$ cat src/rtl/mdu_sequencer.sv
// Iterative MULT/MULTU/DIV/DIVU sequencer that owns the HI/LO registers.
// Define MDU_EARLY_OUT_EN to let multiplies finish early once the multiplier is exhausted.
module mdu_sequencer #(
    parameter int WIDTH = 32
) (
    input  logic             clk,
    input  logic             rst_n,
    input  logic             start,
    input  logic [1:0]       funct,
    input  logic [WIDTH-1:0] a,
    input  logic [WIDTH-1:0] b,
    input  logic             hi_we,
    input  logic             lo_we,
    input  logic [WIDTH-1:0] wdata,
    output logic             busy,
    output logic             done,
    output logic             div_by_zero,
    output logic [WIDTH-1:0] hi,
    output logic [WIDTH-1:0] lo
);
    localparam int CW = $clog2(WIDTH);

    typedef enum logic [2:0] {IDLE, PREP, RUN, FIX, DONE} state_t;

    state_t             state;
    logic [1:0]         op;
    logic [WIDTH-1:0]   ra, rb;
    logic               neg_q, neg_r;
    logic [2*WIDTH-1:0] m, acc;
    logic [WIDTH-1:0]   y;
    logic [CW-1:0]      cnt;

    logic             sgn, sa, sb;
    logic [WIDTH-1:0] aa, ab;
    logic [WIDTH:0]   trial, sub;
    logic             ge;
    logic             run_last;

    assign sgn = ~op[0];
    assign sa  = sgn & ra[WIDTH-1];
    assign sb  = sgn & rb[WIDTH-1];
    assign aa  = sa ? -ra : ra;
    assign ab  = sb ? -rb : rb;

    // Restoring divide step: remainder (in acc) shifts in the next dividend bit.
    assign trial = {acc[WIDTH-1:0], y[WIDTH-1]};
    assign sub   = trial - {1'b0, m[WIDTH-1:0]};
    assign ge    = ~sub[WIDTH];

`ifdef MDU_EARLY_OUT_EN
    assign run_last = (cnt == '0) || (!op[1] && (y[WIDTH-1:1] == '0));
`else
    assign run_last = (cnt == '0);
`endif

    always_ff @(posedge clk or negedge rst_n) begin
        if (!rst_n) begin
            state       <= IDLE;
            busy        <= 1'b0;
            done        <= 1'b0;
            div_by_zero <= 1'b0;
            hi          <= '0;
            lo          <= '0;
            op          <= '0;
            ra          <= '0;
            rb          <= '0;
            neg_q       <= 1'b0;
            neg_r       <= 1'b0;
            m           <= '0;
            acc         <= '0;
            y           <= '0;
            cnt         <= '0;
        end else begin
            done        <= 1'b0;
            div_by_zero <= 1'b0;
            case (state)
                IDLE: begin
                    if (start) begin
                        ra    <= a;
                        rb    <= b;
                        op    <= funct;
                        busy  <= 1'b1;
                        state <= PREP;
                    end else begin
                        if (hi_we) hi <= wdata;
                        if (lo_we) lo <= wdata;
                    end
                end
                PREP: begin
                    neg_q <= sa ^ sb;
                    neg_r <= sa;
                    acc   <= '0;
                    cnt   <= CW'(WIDTH - 1);
                    if (op[1] && rb == '0) begin
                        hi          <= ra;
                        lo          <= '1;
                        div_by_zero <= 1'b1;
                        done        <= 1'b1;
                        state       <= DONE;
                    end else if (op[1]) begin
                        m     <= {{WIDTH{1'b0}}, ab};
                        y     <= aa;
                        state <= RUN;
                    end else begin
                        m     <= {{WIDTH{1'b0}}, aa};
                        y     <= ab;
                        state <= RUN;
                    end
                end
                RUN: begin
                    cnt <= cnt - 1'b1;
                    if (op[1]) begin
                        acc <= {{WIDTH{1'b0}},
                                ge ? sub[WIDTH-1:0] : trial[WIDTH-1:0]};
                        y   <= {y[WIDTH-2:0], ge};
                    end else begin
                        if (y[0]) acc <= acc + m;
                        m <= m << 1;
                        y <= y >> 1;
                    end
                    if (run_last) state <= FIX;
                end
                FIX: begin
                    if (op[1]) begin
                        lo <= neg_q ? -y : y;
                        hi <= neg_r ? -acc[WIDTH-1:0] : acc[WIDTH-1:0];
                    end else begin
                        {hi, lo} <= neg_q ? -acc : acc;
                    end
                    done  <= 1'b1;
                    state <= DONE;
                end
                DONE: begin
                    busy  <= 1'b0;
                    state <= IDLE;
                end
                default: state <= IDLE;
            endcase
        end
    end
endmodule
$ cat config.mk
export PLATFORM = ihp-sg13g2
export DESIGN_NAME = mdu_sequencer
export DESIGN_NICKNAME = d
export VERILOG_FILES = /design/src/rtl/mdu_sequencer.sv
export SDC_FILE = /design/constraint.sdc
export NUM_CORES = 1
export LEC_CHECK = 0
export BUFFER_PORTS_ARGS = -buffer_cell sg13g2_buf_2
export CAP_MARGIN = 30
export CORE_MARGIN = 24
export CORE_UTILIZATION = 35
export CTS_CLUSTER_SIZE = 8
export DETAILED_ROUTE_END_ITERATION = 8
export GPL_TIMING_DRIVEN = 1
export SYNTH_ARGS = -nofsm -noshare
export SYNTH_HDL_FRONTEND = slang
export SYNTH_SLANG_ARGS = --single-unit
$ cat constraint.sdc
create_clock -name clk -period 7.4 [get_ports clk]
set_input_delay 1.48 -clock clk [delete_from_list [all_inputs] [get_ports clk]]
set_output_delay 1.48 -clock clk [all_outputs]
set_load 0.01 [all_outputs]
$ cat ihp-sg13g2_excerpts/config.mk
# Excerpt of ihp-sg13g2/config.mk
# A value set with ?= is a default, which the design's own settings replace.
export DONT_USE_CELLS += \
sg13g2_lgcp_1 \
sg13g2_sighold \
sg13g2_slgcp_1 \
sg13g2_dfrbp_2
export MIN_ROUTING_LAYER    ?= Metal2
export MAX_ROUTING_LAYER    ?= Metal5
$ cat ihp-sg13g2_excerpts/tech.lef
# Excerpt of ihp-sg13g2/lef/sg13g2_tech.lef
LAYER Metal2
  TYPE ROUTING ;
  DIRECTION VERTICAL ;
  PITCH 0.48 ;
  WIDTH 0.20 ;
END Metal2
LAYER Metal3
  TYPE ROUTING ;
  DIRECTION HORIZONTAL ;
  PITCH 0.42 ;
  WIDTH 0.20 ;
END Metal3
LAYER Metal4
  TYPE ROUTING ;
  DIRECTION VERTICAL ;
  PITCH 0.48 ;
  WIDTH 0.20 ;
END Metal4
LAYER Metal5
  TYPE ROUTING ;
  DIRECTION HORIZONTAL ;
  PITCH 0.42 ;
  WIDTH 0.20 ;
END Metal5
# Excerpt of ihp-sg13g2/lef/sg13g2_stdcell.lef
SITE CoreSite
  CLASS CORE ;
  SIZE 0.48 BY 3.78 ;
END CoreSite
$ cat ihp-sg13g2_excerpts/setRC.tcl
# Excerpt of ihp-sg13g2/setRC.tcl
# Resistance in kohm and capacitance in pF, per um of wire. Final timing uses extracted values instead.
set_layer_rc -layer Metal2 -resistance 2.53519E-03 -capacitance 1.69121E-04
set_layer_rc -layer Metal3 -resistance 1.54329E-03 -capacitance 1.82832E-04
set_layer_rc -layer Metal4 -resistance 6.31424E-04 -capacitance 1.66454E-04
set_layer_rc -layer Metal5 -resistance 6.84051E-04 -capacitance 8.57431E-05
set_wire_rc -signal -resistance 2.07259E-03 -capacitance 1.73072E-04
set_wire_rc -clock -resistance 2.48603E-03 -capacitance 1.44812E-04
$ cat ihp-sg13g2_excerpts/cells.lib
/* Excerpt of the cell library that the flow read, with its values unchanged. It holds, for a
   selection of cell families, the type with the most total area after synthesis of run 1. Some
   cells of the worst setup path after layout of run 1 are included. Some of that path's arcs have
   their delay table, with only the index points near the path's slews and loads. Further tables are
   examples, with their first few index points only. Everything else is left out. */
/* ihp-sg13g2/lib/sg13g2_stdcell_typ_1p20V_25C.lib */
library (sg13g2_stdcell_typ_1p20V_25C) {
  delay_model : table_lookup;
  capacitive_load_unit (1,pf);
  leakage_power_unit : "1pW";
  time_unit : "1ns";
  voltage_unit : "1V";
  input_threshold_pct_fall : 50;
  input_threshold_pct_rise : 50;
  nom_temperature : 25;
  nom_voltage : 1.2;
  output_threshold_pct_fall : 50;
  output_threshold_pct_rise : 50;
  slew_lower_threshold_pct_fall : 20;
  slew_lower_threshold_pct_rise : 20;
  slew_upper_threshold_pct_fall : 80;
  slew_upper_threshold_pct_rise : 80;
  operating_conditions (sg13g2_stdcell_typ_1p20V_25C) {
    process : 1;
    temperature : 25;
    voltage : 1.2;
  }
  power_lut_template (POWER_7x7ds1) {
    variable_1 : input_transition_time;
    variable_2 : total_output_net_capacitance;
  }
  lu_table_template (TIMING_DELAY_7x7ds1) {
    variable_1 : input_net_transition;
    variable_2 : total_output_net_capacitance;
  }
  power_lut_template (passive_POWER_7x1ds1) {
    variable_1 : input_transition_time;
  }
  cell (sg13g2_dfrbpq_1) {
    area : 48.9888;
    cell_leakage_power : 510.516;
    pin (Q) {
      direction : "output";
      function : "IQ";
      max_capacitance : 0.3;
      timing () {
        related_pin : "CLK";
        timing_sense : non_unate;
        timing_type : rising_edge;
        cell_fall (TIMING_DELAY_7x7ds1) {
          index_1 ("0.0186, 0.0966");
          index_2 ("0.0234, 0.039");
          values ( \
            "0.209118, 0.243731", \
            "0.246853, 0.281603" \
          );
        }
      }
    }
    pin (CLK) {
      direction : "input";
      capacitance : 0.00276968;
      internal_power () {
        rise_power (passive_POWER_7x1ds1) {
          index_1 ("0.0186, 0.0966, 0.174");
          values ( \
            "0.0110468, 0.0106605, 0.0106869" \
          );
        }
      }
    }
    pin (D) {
      direction : "input";
      capacitance : 0.00141962;
    }
    pin (RESET_B) {
      direction : "input";
      capacitance : 0.00508666;
    }
    ff (IQ,IQN) {
      clear : "RESET_B'";
      clocked_on : "CLK";
      next_state : "D";
    }
  }
  cell (sg13g2_inv_8) {
    area : 18.144;
    pin (Y) {
      direction : "output";
      function : "!(A)";
      max_capacitance : 2.4;
      timing () {
        related_pin : "A";
        timing_sense : negative_unate;
        timing_type : combinational;
        cell_fall (TIMING_DELAY_7x7ds1) {
          index_1 ("0.0966, 0.174, 0.3294");
          index_2 ("0.001, 0.1872");
          values ( \
            "0.0310848, 0.117886", \
            "0.0387197, 0.151832", \
            "0.0482215, 0.202612" \
          );
        }
      }
    }
    pin (A) {
      direction : "input";
      capacitance : 0.0224507;
    }
  }
  cell (sg13g2_nand2_1) {
    area : 7.2576;
    cell_leakage_power : 81.2456;
    pin (Y) {
      direction : "output";
      function : "!(A*B)";
      max_capacitance : 0.3;
    }
    pin (A) {
      direction : "input";
      capacitance : 0.00288593;
    }
    pin (B) {
      direction : "input";
      capacitance : 0.00297812;
    }
  }
  cell (sg13g2_nand2b_2) {
    area : 14.5152;
    pin (Y) {
      direction : "output";
      function : "!(!A_N*B)";
      max_capacitance : 0.6;
      timing () {
        related_pin : "B";
        timing_sense : negative_unate;
        timing_type : combinational;
        cell_fall (TIMING_DELAY_7x7ds1) {
          index_1 ("0.0966, 0.174, 0.3294");
          index_2 ("0.001, 0.0468");
          values ( \
            "0.0485484, 0.170376", \
            "0.0602434, 0.206255", \
            "0.0761152, 0.262702" \
          );
        }
      }
    }
    pin (A_N) {
      direction : "input";
      capacitance : 0.00219968;
    }
    pin (B) {
      direction : "input";
      capacitance : 0.00561566;
    }
  }
  cell (sg13g2_nor2_2) {
    area : 10.8864;
    pin (Y) {
      direction : "output";
      function : "!(A+B)";
      max_capacitance : 0.3;
      timing () {
        related_pin : "B";
        timing_sense : negative_unate;
        timing_type : combinational;
        cell_rise (TIMING_DELAY_7x7ds1) {
          index_1 ("0.0186, 0.0966, 0.174");
          index_2 ("0.0234, 0.039, 0.0648");
          values ( \
            "0.0993172, 0.144975, 0.219761", \
            "0.133242, 0.179925, 0.255235", \
            "0.161613, 0.212425, 0.289809" \
          );
        }
      }
    }
    pin (A) {
      direction : "input";
      capacitance : 0.00580332;
    }
    pin (B) {
      direction : "input";
      capacitance : 0.00560432;
    }
  }
  cell (sg13g2_o21ai_1) {
    area : 9.072;
    cell_leakage_power : 126.64;
    pin (Y) {
      direction : "output";
      function : "!((A1+A2)*B1)";
      max_capacitance : 0.3;
      internal_power () {
        related_pin : "B1";
        rise_power (POWER_7x7ds1) {
          index_1 ("0.0186, 0.0966, 0.174");
          index_2 ("0.001, 0.0234");
          values ( \
            "0.00172614, 0.00224959", \
            "0.00156982, 0.00200902", \
            "0.00172095, 0.00186158" \
          );
        }
      }
    }
    pin (A1) {
      direction : "input";
      capacitance : 0.00337155;
    }
    pin (A2) {
      direction : "input";
      capacitance : 0.0033406;
    }
    pin (B1) {
      direction : "input";
      capacitance : 0.00320963;
    }
  }
  cell (sg13g2_or4_1) {
    area : 14.5152;
    pin (X) {
      direction : "output";
      function : "(A+B+C+D)";
      max_capacitance : 0.3;
      timing () {
        related_pin : "D";
        timing_sense : positive_unate;
        timing_type : combinational;
        cell_fall (TIMING_DELAY_7x7ds1) {
          index_1 ("0.0966, 0.174");
          index_2 ("0.0234, 0.039");
          values ( \
            "0.253652, 0.295168", \
            "0.278023, 0.319844" \
          );
        }
      }
    }
    pin (A) {
      direction : "input";
      capacitance : 0.00258785;
    }
    pin (B) {
      direction : "input";
      capacitance : 0.00249715;
    }
    pin (C) {
      direction : "input";
      capacitance : 0.00246439;
    }
    pin (D) {
      direction : "input";
      capacitance : 0.00238229;
    }
  }
  cell (sg13g2_xnor2_1) {
    area : 14.5152;
    cell_leakage_power : 194.767;
    pin (Y) {
      direction : "output";
      function : "!(A^B)";
      max_capacitance : 0.3;
    }
    pin (A) {
      direction : "input";
      capacitance : 0.00562179;
    }
    pin (B) {
      direction : "input";
      capacitance : 0.00508831;
    }
  }
}
Use of the excerpt's cells after synthesis of run 1
{"cell": "dfrbpq_1", "n": 303, "total_area_um2": 14843.6}
{"cell": "o21ai_1", "n": 438, "total_area_um2": 3973.5}
{"cell": "xnor2_1", "n": 230, "total_area_um2": 3338.5}
{"cell": "nand2_1", "n": 357, "total_area_um2": 2591.0}
{"cell": "or4_1", "n": 5, "total_area_um2": 72.6}
{"cell": "nand2b_2", "n": 2, "total_area_um2": 29.0}
{"cell": "inv_8", "n": 1, "total_area_um2": 18.1}
{"cell": "nor2_2", "n": 1, "total_area_um2": 10.9}
{"cell": "types not in the excerpt (30)", "n": 2051, "total_area_um2": 20642.5}
{"cell": "total", "n": 3388, "total_area_um2": 45519.7}

Slew, load and delay along the final worst setup path of run 1
Extracted parasitics: loads include the wires, and delays are computed at the effective capacitance, not at the whole load.
{"block": "layout_path_start", "path_type": "register -> register", "launch_clk_at_ns": 0.2749}
{"cell": "dfrbpq_1", "pins": "CLK to Q", "edge_in_out": "rise to fall", "wire_delay_in_ns": 0.0000, "input_slew_ns": 0.0231, "fanout": 7, "output_load_pF": 0.0341, "cell_delay_ns": 0.2349, "out_arrival_ns": 0.5098}
{"cell": "or4_1", "pins": "B to X", "edge_in_out": "fall to fall", "wire_delay_in_ns": 0.0003, "input_slew_ns": 0.1098, "fanout": 4, "output_load_pF": 0.0184, "cell_delay_ns": 0.2788, "out_arrival_ns": 0.7889}
{"cell": "nor4_2", "pins": "C to Y", "edge_in_out": "fall to rise", "wire_delay_in_ns": 0.0002, "input_slew_ns": 0.0938, "fanout": 3, "output_load_pF": 0.0123, "cell_delay_ns": 0.1825, "out_arrival_ns": 0.9715}
{"cell": "nand3_1", "pins": "B to Y", "edge_in_out": "rise to fall", "wire_delay_in_ns": 0.0001, "input_slew_ns": 0.1627, "fanout": 5, "output_load_pF": 0.0249, "cell_delay_ns": 0.2588, "out_arrival_ns": 1.2305}
{"cell": "nor4_2", "pins": "B to Y", "edge_in_out": "fall to rise", "wire_delay_in_ns": 0.0004, "input_slew_ns": 0.2272, "fanout": 4, "output_load_pF": 0.0165, "cell_delay_ns": 0.2530, "out_arrival_ns": 1.4839}
{"cell": "nand3b_1", "pins": "B to Y", "edge_in_out": "rise to fall", "wire_delay_in_ns": 0.0002, "input_slew_ns": 0.2018, "fanout": 4, "output_load_pF": 0.0178, "cell_delay_ns": 0.2254, "out_arrival_ns": 1.7094}
{"cell": "nor3_2", "pins": "B to Y", "edge_in_out": "fall to rise", "wire_delay_in_ns": 0.0001, "input_slew_ns": 0.1854, "fanout": 2, "output_load_pF": 0.0119, "cell_delay_ns": 0.1581, "out_arrival_ns": 1.8676}
{"cell": "nand2b_2", "pins": "B to Y", "edge_in_out": "rise to fall", "wire_delay_in_ns": 0.0001, "input_slew_ns": 0.1216, "fanout": 4, "output_load_pF": 0.0185, "cell_delay_ns": 0.1018, "out_arrival_ns": 1.9695}
{"cell": "nor4_2", "pins": "C to Y", "edge_in_out": "fall to rise", "wire_delay_in_ns": 0.0002, "input_slew_ns": 0.0806, "fanout": 2, "output_load_pF": 0.0069, "cell_delay_ns": 0.1458, "out_arrival_ns": 2.1155}
{"cell": "nor2b_2", "pins": "B_N to Y", "edge_in_out": "rise to rise", "wire_delay_in_ns": 0.0000, "input_slew_ns": 0.1239, "fanout": 3, "output_load_pF": 0.0127, "cell_delay_ns": 0.1601, "out_arrival_ns": 2.2757}
{"cell": "nand3_1", "pins": "C to Y", "edge_in_out": "rise to fall", "wire_delay_in_ns": 0.0001, "input_slew_ns": 0.0754, "fanout": 3, "output_load_pF": 0.0123, "cell_delay_ns": 0.1460, "out_arrival_ns": 2.4218}
{"cell": "or4_1", "pins": "D to X", "edge_in_out": "fall to fall", "wire_delay_in_ns": 0.0001, "input_slew_ns": 0.1266, "fanout": 4, "output_load_pF": 0.0369, "cell_delay_ns": 0.2984, "out_arrival_ns": 2.7204}
{"cell": "nor2b_2", "pins": "B_N to Y", "edge_in_out": "fall to fall", "wire_delay_in_ns": 0.0014, "input_slew_ns": 0.1440, "fanout": 8, "output_load_pF": 0.0353, "cell_delay_ns": 0.1677, "out_arrival_ns": 2.8895}
{"cell": "nor2_2", "pins": "B to Y", "edge_in_out": "fall to rise", "wire_delay_in_ns": 0.0009, "input_slew_ns": 0.0920, "fanout": 7, "output_load_pF": 0.0480, "cell_delay_ns": 0.2035, "out_arrival_ns": 3.0938}
{"cell": "inv_8", "pins": "A to Y", "edge_in_out": "rise to fall", "wire_delay_in_ns": 0.0010, "input_slew_ns": 0.2171, "fanout": 5, "output_load_pF": 0.0288, "cell_delay_ns": 0.0599, "out_arrival_ns": 3.1546}
{"cell": "nand2_2", "pins": "B to Y", "edge_in_out": "fall to rise", "wire_delay_in_ns": 0.0002, "input_slew_ns": 0.0442, "fanout": 2, "output_load_pF": 0.0061, "cell_delay_ns": 0.0405, "out_arrival_ns": 3.1954}
{"cell": "buf_1", "pins": "A to X", "edge_in_out": "rise to rise", "wire_delay_in_ns": 0.0000, "input_slew_ns": 0.0663, "fanout": 8, "output_load_pF": 0.0585, "cell_delay_ns": 0.2322, "out_arrival_ns": 3.4276}
{"cell": "buf_1", "pins": "A to X", "edge_in_out": "rise to rise", "wire_delay_in_ns": 0.0031, "input_slew_ns": 0.2425, "fanout": 6, "output_load_pF": 0.0356, "cell_delay_ns": 0.2180, "out_arrival_ns": 3.6487}
{"cell": "buf_1", "pins": "A to X", "edge_in_out": "rise to rise", "wire_delay_in_ns": 0.0016, "input_slew_ns": 0.1514, "fanout": 7, "output_load_pF": 0.0345, "cell_delay_ns": 0.1948, "out_arrival_ns": 3.8451}
{"cell": "buf_1", "pins": "A to X", "edge_in_out": "rise to rise", "wire_delay_in_ns": 0.0010, "input_slew_ns": 0.1464, "fanout": 8, "output_load_pF": 0.0334, "cell_delay_ns": 0.1909, "out_arrival_ns": 4.0370}
{"cell": "a22oi_1", "pins": "A2 to Y", "edge_in_out": "rise to fall", "wire_delay_in_ns": 0.0004, "input_slew_ns": 0.1422, "fanout": 1, "output_load_pF": 0.0042, "cell_delay_ns": 0.1062, "out_arrival_ns": 4.1437}
{"cell": "inv_1", "pins": "A to Y", "edge_in_out": "fall to rise", "wire_delay_in_ns": 0.0000, "input_slew_ns": 0.0683, "fanout": 1, "output_load_pF": 0.0031, "cell_delay_ns": 0.0401, "out_arrival_ns": 4.1838}
{"block": "layout_capture", "arrival_ns": 4.1838, "t_required_ns": 7.5631, "path_slack_ns": 3.3792}

==> results.sh, run 1 <==
export IMPL_postPlaceCellArea_um2=45900
export IMPL_fp_row_count=94
export IMPL_core_area_um2=128000
export IMPL_taps=0
export IMPL_drc=0
export IMPL_path_max_fanout=8
export IMPL_antenna_cells=0
export IMPL_first_pass_iters=5
export IMPL_avgSynthCellArea_um2=13.4
export IMPL_yosys_area_top_type="dfrbpq_1"
export IMPL_required_ns=7.56
export IMPL_rsz0062_at_grt="false"
export IMPL_io_pins=170
export IMPL_cts_root_buf="buf_16"
export IMPL_yosys_warnings=1
export IMPL_ir_drop_uv=11800
export IMPL_wl_metal3_um=55400
export IMPL_p_clk_share_pct=15.0
export IMPL_maxClockFrequency_ghz=0.249
export IMPL_fin_crit_sh_pct=54.3
export IMPL_yosysTopAreaCellShare_pct=32.6
export IMPL_powerDensity_nw_per_um2=208
export IMPL_antenna_found_initial=0
export IMPL_synth_seq_cells=303
export IMPL_worstPathArrival_ns=4.18
export IMPL_route_metal4_wl_um=7150
export IMPL_grt_max_degree=9
export IMPL_p_seq_share_pct=36.4
export IMPL_cts_tree="done"
export IMPL_comb_power_share_pct=48.6
export IMPL_drv_fanout=0
export IMPL_maxCapViolCount=0
export IMPL_overflow=0
export IMPL_holdWs_ns=0.283
export IMPL_worst_pin_slew_ns=0.732
export IMPL_die_area_um2=167000
export IMPL_synthTopCellsByArea="dfrbpq_1 33%, o21ai_1 8.7%, xnor2_1 7.3%"
export IMPL_synth_fp_nets=3491
export IMPL_max_slew_margin_pct=70.8
export IMPL_slew_violations=0
export IMPL_fin_crit_ns=4.02
export IMPL_clk_path_buf_depth=3
export IMPL_drive_gt1_share_pct=6.93
export IMPL_hp_class="register to register"
export IMPL_grt_usage_pct=9.10
export IMPL_wl_metal2_um=57500
export IMPL_cellLeakagePower_nw=5220
export IMPL_final_common_cell="o21ai_1"
export IMPL_sw_frac_of_total_pct=40.3
export IMPL_drt_iter0_drc=1767
export IMPL_grt_pass1_vias=23300
export IMPL_die_w_um=409
export IMPL_numPortBuffers=169
export IMPL_seq_area_frac_synth_pct=32.6
export IMPL_critical_path_class="register to register"
export IMPL_setup_violations=0
export IMPL_vias=24200
export IMPL_synth_ff_type="dfrbpq_1"
export IMPL_drtAntennaViolNets=0
export IMPL_finalNetCount=3622
export IMPL_outcome="finished, final reports clean"
export IMPL_cts_buffers=47
export IMPL_clk_pin_slew_worst_paths_ns=0.03
export IMPL_fin_area_um2=48100
export IMPL_dp_hpwl_um=99300
export IMPL_synth_distinct_cells=38
export IMPL_die_h_um=409
export IMPL_power_switching_mw=4.03
export IMPL_layout_common_cells="438 x o21ai_1, 357 x nand2_1, 351 x buf_1"
export IMPL_finalSetupTns_ns=0
export IMPL_muxShareOfSynthArea_pct=6.43
export IMPL_synth_comb_area_leader="simple AND/OR/NAND/NOR gates"
export IMPL_cts_hold_buf=0
export IMPL_synth_simple_gate_area_share_pct=21.4
export IMPL_synth_compound_area_share_pct=19.5
export IMPL_place_gp_congestion=0.522
export IMPL_drt_wl_total_um=120000
export IMPL_final_setup_skew_ns=0.0135
export IMPL_cts_setup_buffers=0
export IMPL_synth_xor_area_share_pct=10.0
export IMPL_p_int_mw=5.96
export IMPL_totalPowerFinal_mw=9.99
export IMPL_cp_start_kind="register"
export IMPL_finalHoldViolCount=0
export IMPL_syn_area_um2=45500
export IMPL_post_route_util_pct=37.5
export IMPL_clk_latency_ns=0.29
export IMPL_area_growth_pct=5.63
export IMPL_cts_sinks=303
export IMPL_grt_pass1_wl_um=175000
export IMPL_synthCells=3388
export IMPL_post_cts_resized=0
export IMPL_cts_max_level=3
export IMPL_end_kind="register"
export IMPL_initial_core_util_pct=35.5
export IMPL_routedWlPerCell_um=34.2
export IMPL_via_per_inst=6.87
[sequential cells by signal (all words and copies together) (netlist names), 2 cells and up]
signal and flops:
acc 64, m 64, hi 32, lo 32, ra 32, rb 32, y 32, cnt 5
state 3, op 2
[cell families after synthesis]
logic type	after synthesis
buf+inv	588
simple gates	1146
xor+xnor	314
compound gates	891
flops	303
mux	146
[path summary, 6_finish.rpt]
check / from / endpoint / slack, ns / cells past startpoint
worst min-delay path: hi[3] / hi[3] / 0.28 / 2
max in group asynchronous: rst_n / rb[19] / 4.45 / 7
min in group asynchronous: rst_n / lo[15] / 1.48 / 1
worst min register to register: hi[3] / hi[3] / 0.28 / 2
worst max-delay path: rb[0] / m[47] / 3.38 / 21
worst max register to register: rb[0] / m[47] / 3.38 / 21
[cell usage after synthesis, types with 76 or more instances]
master	n
nor2_1	317
dfrbpq_1	303
xnor2_1	230
inv_1	149
nand2b_1	76
nor3_1	79
buf_1	351
a21o_1	80
mux2_1	132
xor2_1	84
nand2_1	357
a21oi_1	214
a22oi_1	95
o21ai_1	438
[layout make-up]
type | instances | area [um^2]
fillers | 8262 | 80000
multi-input cells | 2497 | 26100
inverters | 150 | 829
clock buffers | 49 | 2220
flip-flops and latches | 303 | 14800
clock inverters | 1 | 5.44
repair buffers | 520 | 4080
[stage by stage]
| step | instances | setup slack, ns |
|---|---|---|
| 2_1_floorplan | 3388 | 4.50 |
| 3_3_place_gp | 3470 | 3.50 |
| 3_5_place_dp | 3470 | 3.39 |
| 4_1_cts | 3520 | 3.38 |
| 5_1_grt | 3520 | 3.06 |
| 6_report | 3520 | 3.38 |
[power by group through the flow]
stage               Sequential (mW)  Clock (mW)  Combinational, mW
floorplan                      3.27           0               3.73
global placement               3.63           0               4.72
detailed placement             3.64           0               4.75
CTS                            3.63        1.50               4.77
global route                   3.69        1.56               5.27
finish                         3.63        1.50               4.86
[worst max-delay path: stages (launching register included)]
cell and delay (ns):
dfrbpq_1 0.23, or4_1 0.28, nor4_2 0.18, nand3_1 0.26
nor4_2 0.25, nand3b_1 0.23, nor3_2 0.16, nand2b_2 0.10
nor4_2 0.15, nor2b_2 0.16, nand3_1 0.15, or4_1 0.30
nor2b_2 0.17, nor2_2 0.20, inv_8 0.06, nand2_2 0.04
buf_1 0.23, buf_1 0.22, buf_1 0.19, buf_1 0.19
a22oi_1 0.11, inv_1 0.04
[metal layers]
layer | share of wire (%) | up-vias | track usage, %
Metal5 | 0.32 | - | 0.0571
Metal1 | - | 11900 | -
Metal4 | 5.9 | 33 | 0.334
Metal3 | 46 | 936 | 15.3
Metal2 | 48 | 11400 | 21.3
Power figures use the tool's default switching activity.
==> inputs of run 2 (changes only) <==
- clock period: 7.4 -> 3.4 ns (I/O delays scaled with it)
==> results.sh, run 2 (synthesis gave the netlist of run 1 again) <==
export IMPL_drt_wl_total_um=120000
export IMPL_vias=24500
export IMPL_io_pins=170
export IMPL_maxCapViolCount=0
export IMPL_gr_usage_metal3_pct=15.1
export IMPL_cts_max_level=3
export IMPL_antenna_cells=0
export IMPL_totalPowerFinal_mw=21.9
export IMPL_power_switching_mw=8.76
export IMPL_cts_hold_buf=0
export IMPL_outcome="finished, final reports clean"
export IMPL_cts_root_buf="buf_16"
export IMPL_die_area_um2=167000
export IMPL_cellLeakagePower_nw=5190
export IMPL_regToRegSetupSlack_ns=0.17
export IMPL_comb_power_share_pct=48.9
export IMPL_end_kind="register"
export IMPL_drt_iter0_drc=1848
export IMPL_area_growth_pct=7.19
export IMPL_worst_pin_slew_ns=0.521
export IMPL_place_gp_congestion=0.534
export IMPL_dp_slack_ns=0.00228
export IMPL_numPortBuffers=169
export IMPL_cts_sinks=303
export IMPL_min_to="hi[12]"
export IMPL_maxClockFrequency_ghz=0.309
export IMPL_dp_hpwl_um=99500
export IMPL_gr_usage_metal4_pct=0.203
export IMPL_first_pass_iters=5
export IMPL_taps=0
export IMPL_finalHoldViolCount=0
export IMPL_path_max_fanout=6
export IMPL_core_area_um2=128000
export IMPL_clk_path_buf_depth=3
export IMPL_powerDensity_nw_per_um2=449
export IMPL_slowest_stage="nor4_2"
export IMPL_cp_top_family="simple AND/OR/NAND/NOR gates"
export IMPL_worstHoldStart="hi[12]"
export IMPL_postPlaceCellArea_um2=46400
export IMPL_post_place_cells=3527
export IMPL_finalSetupTns_ns=0
export IMPL_drc=0
export IMPL_required_ns=3.56
export IMPL_critical_path_class="register to register"
export IMPL_overflow=0
export IMPL_max_slew_margin_pct=79.2
export IMPL_reg2reg_to="m[31]"
export IMPL_worstReg2RegStart="ra[1]"
export IMPL_fin_crit_sh_pct=95.1
export IMPL_hp_class="register to register"
export IMPL_drv_fanout=0
export IMPL_worstPathArrival_ns=3.39
export IMPL_setup_violations=0
export IMPL_cp_cell_sequence="nor4_2 > nand4_1 > nor4_2 > nand4_1 > nor4_2 > nand2b_1 > nor3_2 > nand3_1 > nor3_2 > nand2b_1 > nor4_1 > o21ai_1 > mux2_1 > nand2_1 > o21ai_1 > o21ai_1"
export IMPL_holdWs_ns=0.280
export IMPL_slew_violations=0
export IMPL_grt_pass1_wl_um=174000
export IMPL_rsz0062_at_grt="true"
export IMPL_n_fill_cell=8214
export IMPL_sw_frac_of_total_pct=40.0
export IMPL_finalNetCount=3700
export IMPL_die_h_um=409
export IMPL_grt_usage_pct=9.07
export IMPL_p_seq_share_pct=36.3
export IMPL_stdcell_count=3598
export IMPL_grt_pass1_vias=23300
export IMPL_fp_row_count=94
export IMPL_antenna_found_initial=0
export IMPL_cts_tree="done"
export IMPL_final_setup_skew_ns=0.0146
export IMPL_grt_max_degree=9
export IMPL_via_per_inst=6.81
export IMPL_initial_core_util_pct=35.5
export IMPL_ir_drop_uv=22000
export IMPL_fin_area_um2=48800
export IMPL_final_common_cell="o21ai_1"
export IMPL_clk_pin_slew_worst_paths_ns=0.03
export IMPL_p_int_mw=13.1
export IMPL_post_route_util_pct=38.1
export IMPL_p_clk_share_pct=14.8
export IMPL_cts_buffers=47
export IMPL_drive_gt1_share_pct=7.81
export IMPL_worst_slack_ns=0.167
export IMPL_holdPathStages=2
export IMPL_layout_common_cells="438 x o21ai_1, 394 x buf_1, 357 x nand2_1"
export IMPL_metal2_usage_pct=21.6
export IMPL_die_w_um=409
export IMPL_r2r_cells=16
export IMPL_routedWlPerCell_um=33.5
export IMPL_cp_start_kind="register"
export IMPL_fin_crit_ns=3.23
export IMPL_path_buf_inv=0
export IMPL_largestRegisters="acc x64, m x64"
export IMPL_clk_latency_ns=0.29
export IMPL_slowest_delay_ns=0.27
export IMPL_top_usage_layer="Metal2"
export IMPL_drtAntennaViolNets=0
## run 2: cell count changes in the layout (fill, tap and decap cells not counted)
cell / before / now
buf_1: 351 / 394
buf_2: 169 / 197
buf_8: 0 / 4
buf_4: 0 / 3
a21o_1: 80 / 79
a21o_2: 0 / 1
inv_1: 150 / 149
inv_2: 0 / 1
## run 2: what timing repair did
action                     CTS  global route
resized for setup            0             5
pin swaps                    1            11
setup buffers                2            19
setup endpoints to repair    1           125
## run 2: final cells by class
| cell class | count | area (um^2) | share of cell area, % |
|---|---|---|---|
| Clock buffer | 49 | 2220 | 4.56 |
| Clock inverter | 1 | 5.44 | 0.0112 |
| Inverter | 150 | 831 | 1.70 |
| Multi-Input combinational cell | 2497 | 26100 | 53.5 |
| Sequential cell | 303 | 14800 | 30.4 |
| Timing Repair Buffer | 598 | 4780 | 9.81 |
## run 2: power by group through the flow
stage                     Sequential (mW)  Combinational, mW  Clock [mW]
after detailed placement             7.97               10.5           0
after CTS                            7.94               10.5        3.24
final                                7.95               10.7        3.24
after global placement               7.95               10.4           0
after global routing                 8.08               11.7        3.37
after floorplan                      7.11               8.11           0
## run 2: worst max-delay path by stage
stage | startpoint | endpoint | slack, ns | cells past startpoint
after CTS | m[1] | acc[61] | 0.06 | 16
after global placement | m[1] | acc[61] | -0.02 | 16
after floorplan | rb[1] | m[15] | 0.50 | 25
after global routing | rb[1] | y[15] | -0.05 | 19
final | ra[1] | m[31] | 0.17 | 16
after detailed placement | m[1] | acc[61] | 0.002 | 16
## run 2: metal layers
layer | wire length (um) | vias to the layer above
Metal1 | - | 12100
Metal2 | 57900 | 11500
Metal3 | 54900 | 913
Metal4 | 7540 | 9
Metal5 | 86 | -
## run 2: worst reg2reg max path, delay by kind of cell, from the launching register on
family / cells / stage delay [ns]
compound gates: 3 / 0.39
flops: 1 / 0.26
mux: 1 / 0.17
simple gates: 12 / 2.29
==> inputs of run 3 (changes only) <==
- clock period: 3.4 -> 3.3 ns (I/O delays scaled with it)
==> results.sh, run 3 (synthesis gave the netlist of run 1 again) <==
export IMPL_outcome="finished, final reports clean"
export IMPL_first_pass_iters=5
export IMPL_via_per_inst=6.82
export IMPL_cp_start_kind="register"
export IMPL_area_growth_pct=7.36
export IMPL_die_h_um=409
export IMPL_initial_core_util_pct=35.5
export IMPL_drv_fanout=0
export IMPL_critPathMostFrequentCell="nor4_2"
export IMPL_dp_slack_ns=0.00333
export IMPL_grt_max_degree=9
export IMPL_vias=24500
export IMPL_dp_hpwl_um=99500
export IMPL_worst_pin_slew_ns=0.460
export IMPL_die_w_um=409
export IMPL_path_max_fanout=6
export IMPL_drt_iter0_drc=1652
export IMPL_worstReg2RegStart="y[2]"
export IMPL_drtAntennaViolNets=0
export IMPL_core_area_um2=128000
export IMPL_min_to="hi[28]"
export IMPL_clk_pin_slew_worst_paths_ns=0.03
export IMPL_totalPowerFinal_mw=22.6
export IMPL_critical_path_class="register to register"
export IMPL_end_kind="register"
export IMPL_regToRegSetupSlack_ns=0.21
export IMPL_max_slew_margin_pct=81.7
export IMPL_io_pins=170
export IMPL_clk_latency_ns=0.29
export IMPL_worstPathArrival_ns=3.25
export IMPL_seqCellArea_um2=14800
export IMPL_place_gp_congestion=0.539
export IMPL_fp_row_count=94
export IMPL_clk_path_buf_depth=3
export IMPL_required_ns=3.47
export IMPL_cts_tree="done"
export IMPL_grt_pass1_vias=23500
export IMPL_ir_drop_uv=39700
export IMPL_setup_violations=0
export IMPL_holdWs_ns=0.280
export IMPL_antenna_found_initial=0
export IMPL_cts_hold_buf=0
export IMPL_multi_input_area_um2=26200
export IMPL_antenna_cells=0
export IMPL_finalHoldViolCount=0
export IMPL_fin_crit_ns=3.09
export IMPL_holdPathStages=2
export IMPL_largestRegisters="acc x64, m x64"
export IMPL_drive_gt1_share_pct=8.10
export IMPL_overflow=0
export IMPL_slew_violations=0
export IMPL_hp_class="register to register"
export IMPL_reg2reg_to="lo[31]"
export IMPL_cts_buffers=47
export IMPL_cts_max_level=3
export IMPL_maxClockFrequency_ghz=0.324
export IMPL_finalNetCount=3696
export IMPL_final_setup_skew_ns=0.0168
export IMPL_drt_wl_total_um=120000
export IMPL_cts_root_buf="buf_16"
export IMPL_cellLeakagePower_nw=5200
export IMPL_post_place_cells=3522
export IMPL_final_common_cell="o21ai_1"
export IMPL_slowest_stage="and4_1"
export IMPL_cp_cell_sequence="nor4_2 > nand4_1 > nor4_2 > and4_1 > nand4_1 > nor4_2 > nand3b_1 > or4_1 > or3_1 > nor4_2 > nand2b_2 > nor2_1 > mux2_1 > a21oi_1 > nor3_2 > a21o_1"
export IMPL_worstHoldStart="hi[28]"
export IMPL_drc=0
export IMPL_r2r_cells=16
export IMPL_slowest_delay_ns=0.25
export IMPL_routedWlPerCell_um=33.5
export IMPL_worst_slack_ns=0.213
export IMPL_powerDensity_nw_per_um2=463
export IMPL_fin_crit_sh_pct=93.5
export IMPL_cts_sinks=303
export IMPL_taps=0
export IMPL_post_route_util_pct=38.2
export IMPL_stdcell_count=3594
export IMPL_die_area_um2=167000
export IMPL_grt_pass1_wl_um=175000
export IMPL_layout_common_cells="438 x o21ai_1, 385 x buf_1, 357 x nand2_1"
export IMPL_n_fill_cell=8128
export IMPL_numPortBuffers=169
export IMPL_maxCapViolCount=0
export IMPL_grt_usage_pct=9.12
[run 3: cell types whose count changed in the layout (fill, tap and decap cells not counted), moves of 2 or more]
cell	previous run	this run
nor4_2	12	15
buf_4	3	5
nor4_1	23	20
buf_8	4	7
buf_1	394	385
[run 3: critical path: cells and delay by family, from the launching register on]
family           cells  cell delay (ns)
flip-flops           1             0.24
multiplexers         1             0.19
AO/OA/AOI/OAI        2             0.24
AND/OR/NAND/NOR     13             2.31
[run 3: final cells by class]
cell class / count / share of cell area (%)
inverter: 150 / 1.70
clock inverter: 1 / 0.0111
timing repair buffer: 594 / 9.86
multi-input combinational: 2497 / 53.5
clock buffer: 49 / 4.55
sequential: 303 / 30.4
[run 3: where the power goes]
| part | switching, mW | internal (mW) | total [mW] |
|---|---|---|---|
| Sequential | 1.24 | 6.95 | 8.19 |
| Clock | 1.17 | 2.16 | 3.33 |
| Combinational | 6.64 | 4.45 | 11.1 |
| Total | 9.04 | 13.6 | 22.6 |
[run 3: how the worst max path moves through the flow]
stage | from | to | slack, ns | depth (start not counted)
5_1_grt | rb[1] | m[21] | -0.03 | 19
2_1_floorplan | rb[1] | m[15] | 0.40 | 25
3_5_place_dp | acc[3] | acc[63] | 0.003 | 17
4_1_cts | rb[1] | m[59] | 0.06 | 19
3_3_place_gp | acc[3] | acc[63] | 0.10 | 17
6_report | y[2] | lo[31] | 0.21 | 16
[run 3: per-layer routing]
metal   wire, um  vias up  track usage [%]
Metal5       315        -           0.0448
Metal4      8030       27            0.447
Metal3     55200      956             15.3
Metal2     56900    11500             21.2
Metal1         -    12000                -
[run 3: per-stage QoR]
step | setup TNS [ns] | instance area [um^2]
after floorplan | 0 | 45500
after global placement | 0 | 46400
after detailed placement | 0 | 46400
after CTS | 0 | 48600
after global routing | -0.279 | 48900
final | 0 | 48900
[run 3: what timing repair did]
| item | CTS | global route |
|---|---|---|
| pin swaps | 1 | 20 |
| endpoints found under the setup margin | 1 | 141 |
| endpoints found under the hold margin | 0 | 0 |
| setup buffers | 2 | 20 |
| resized for setup | 0 | 16 |
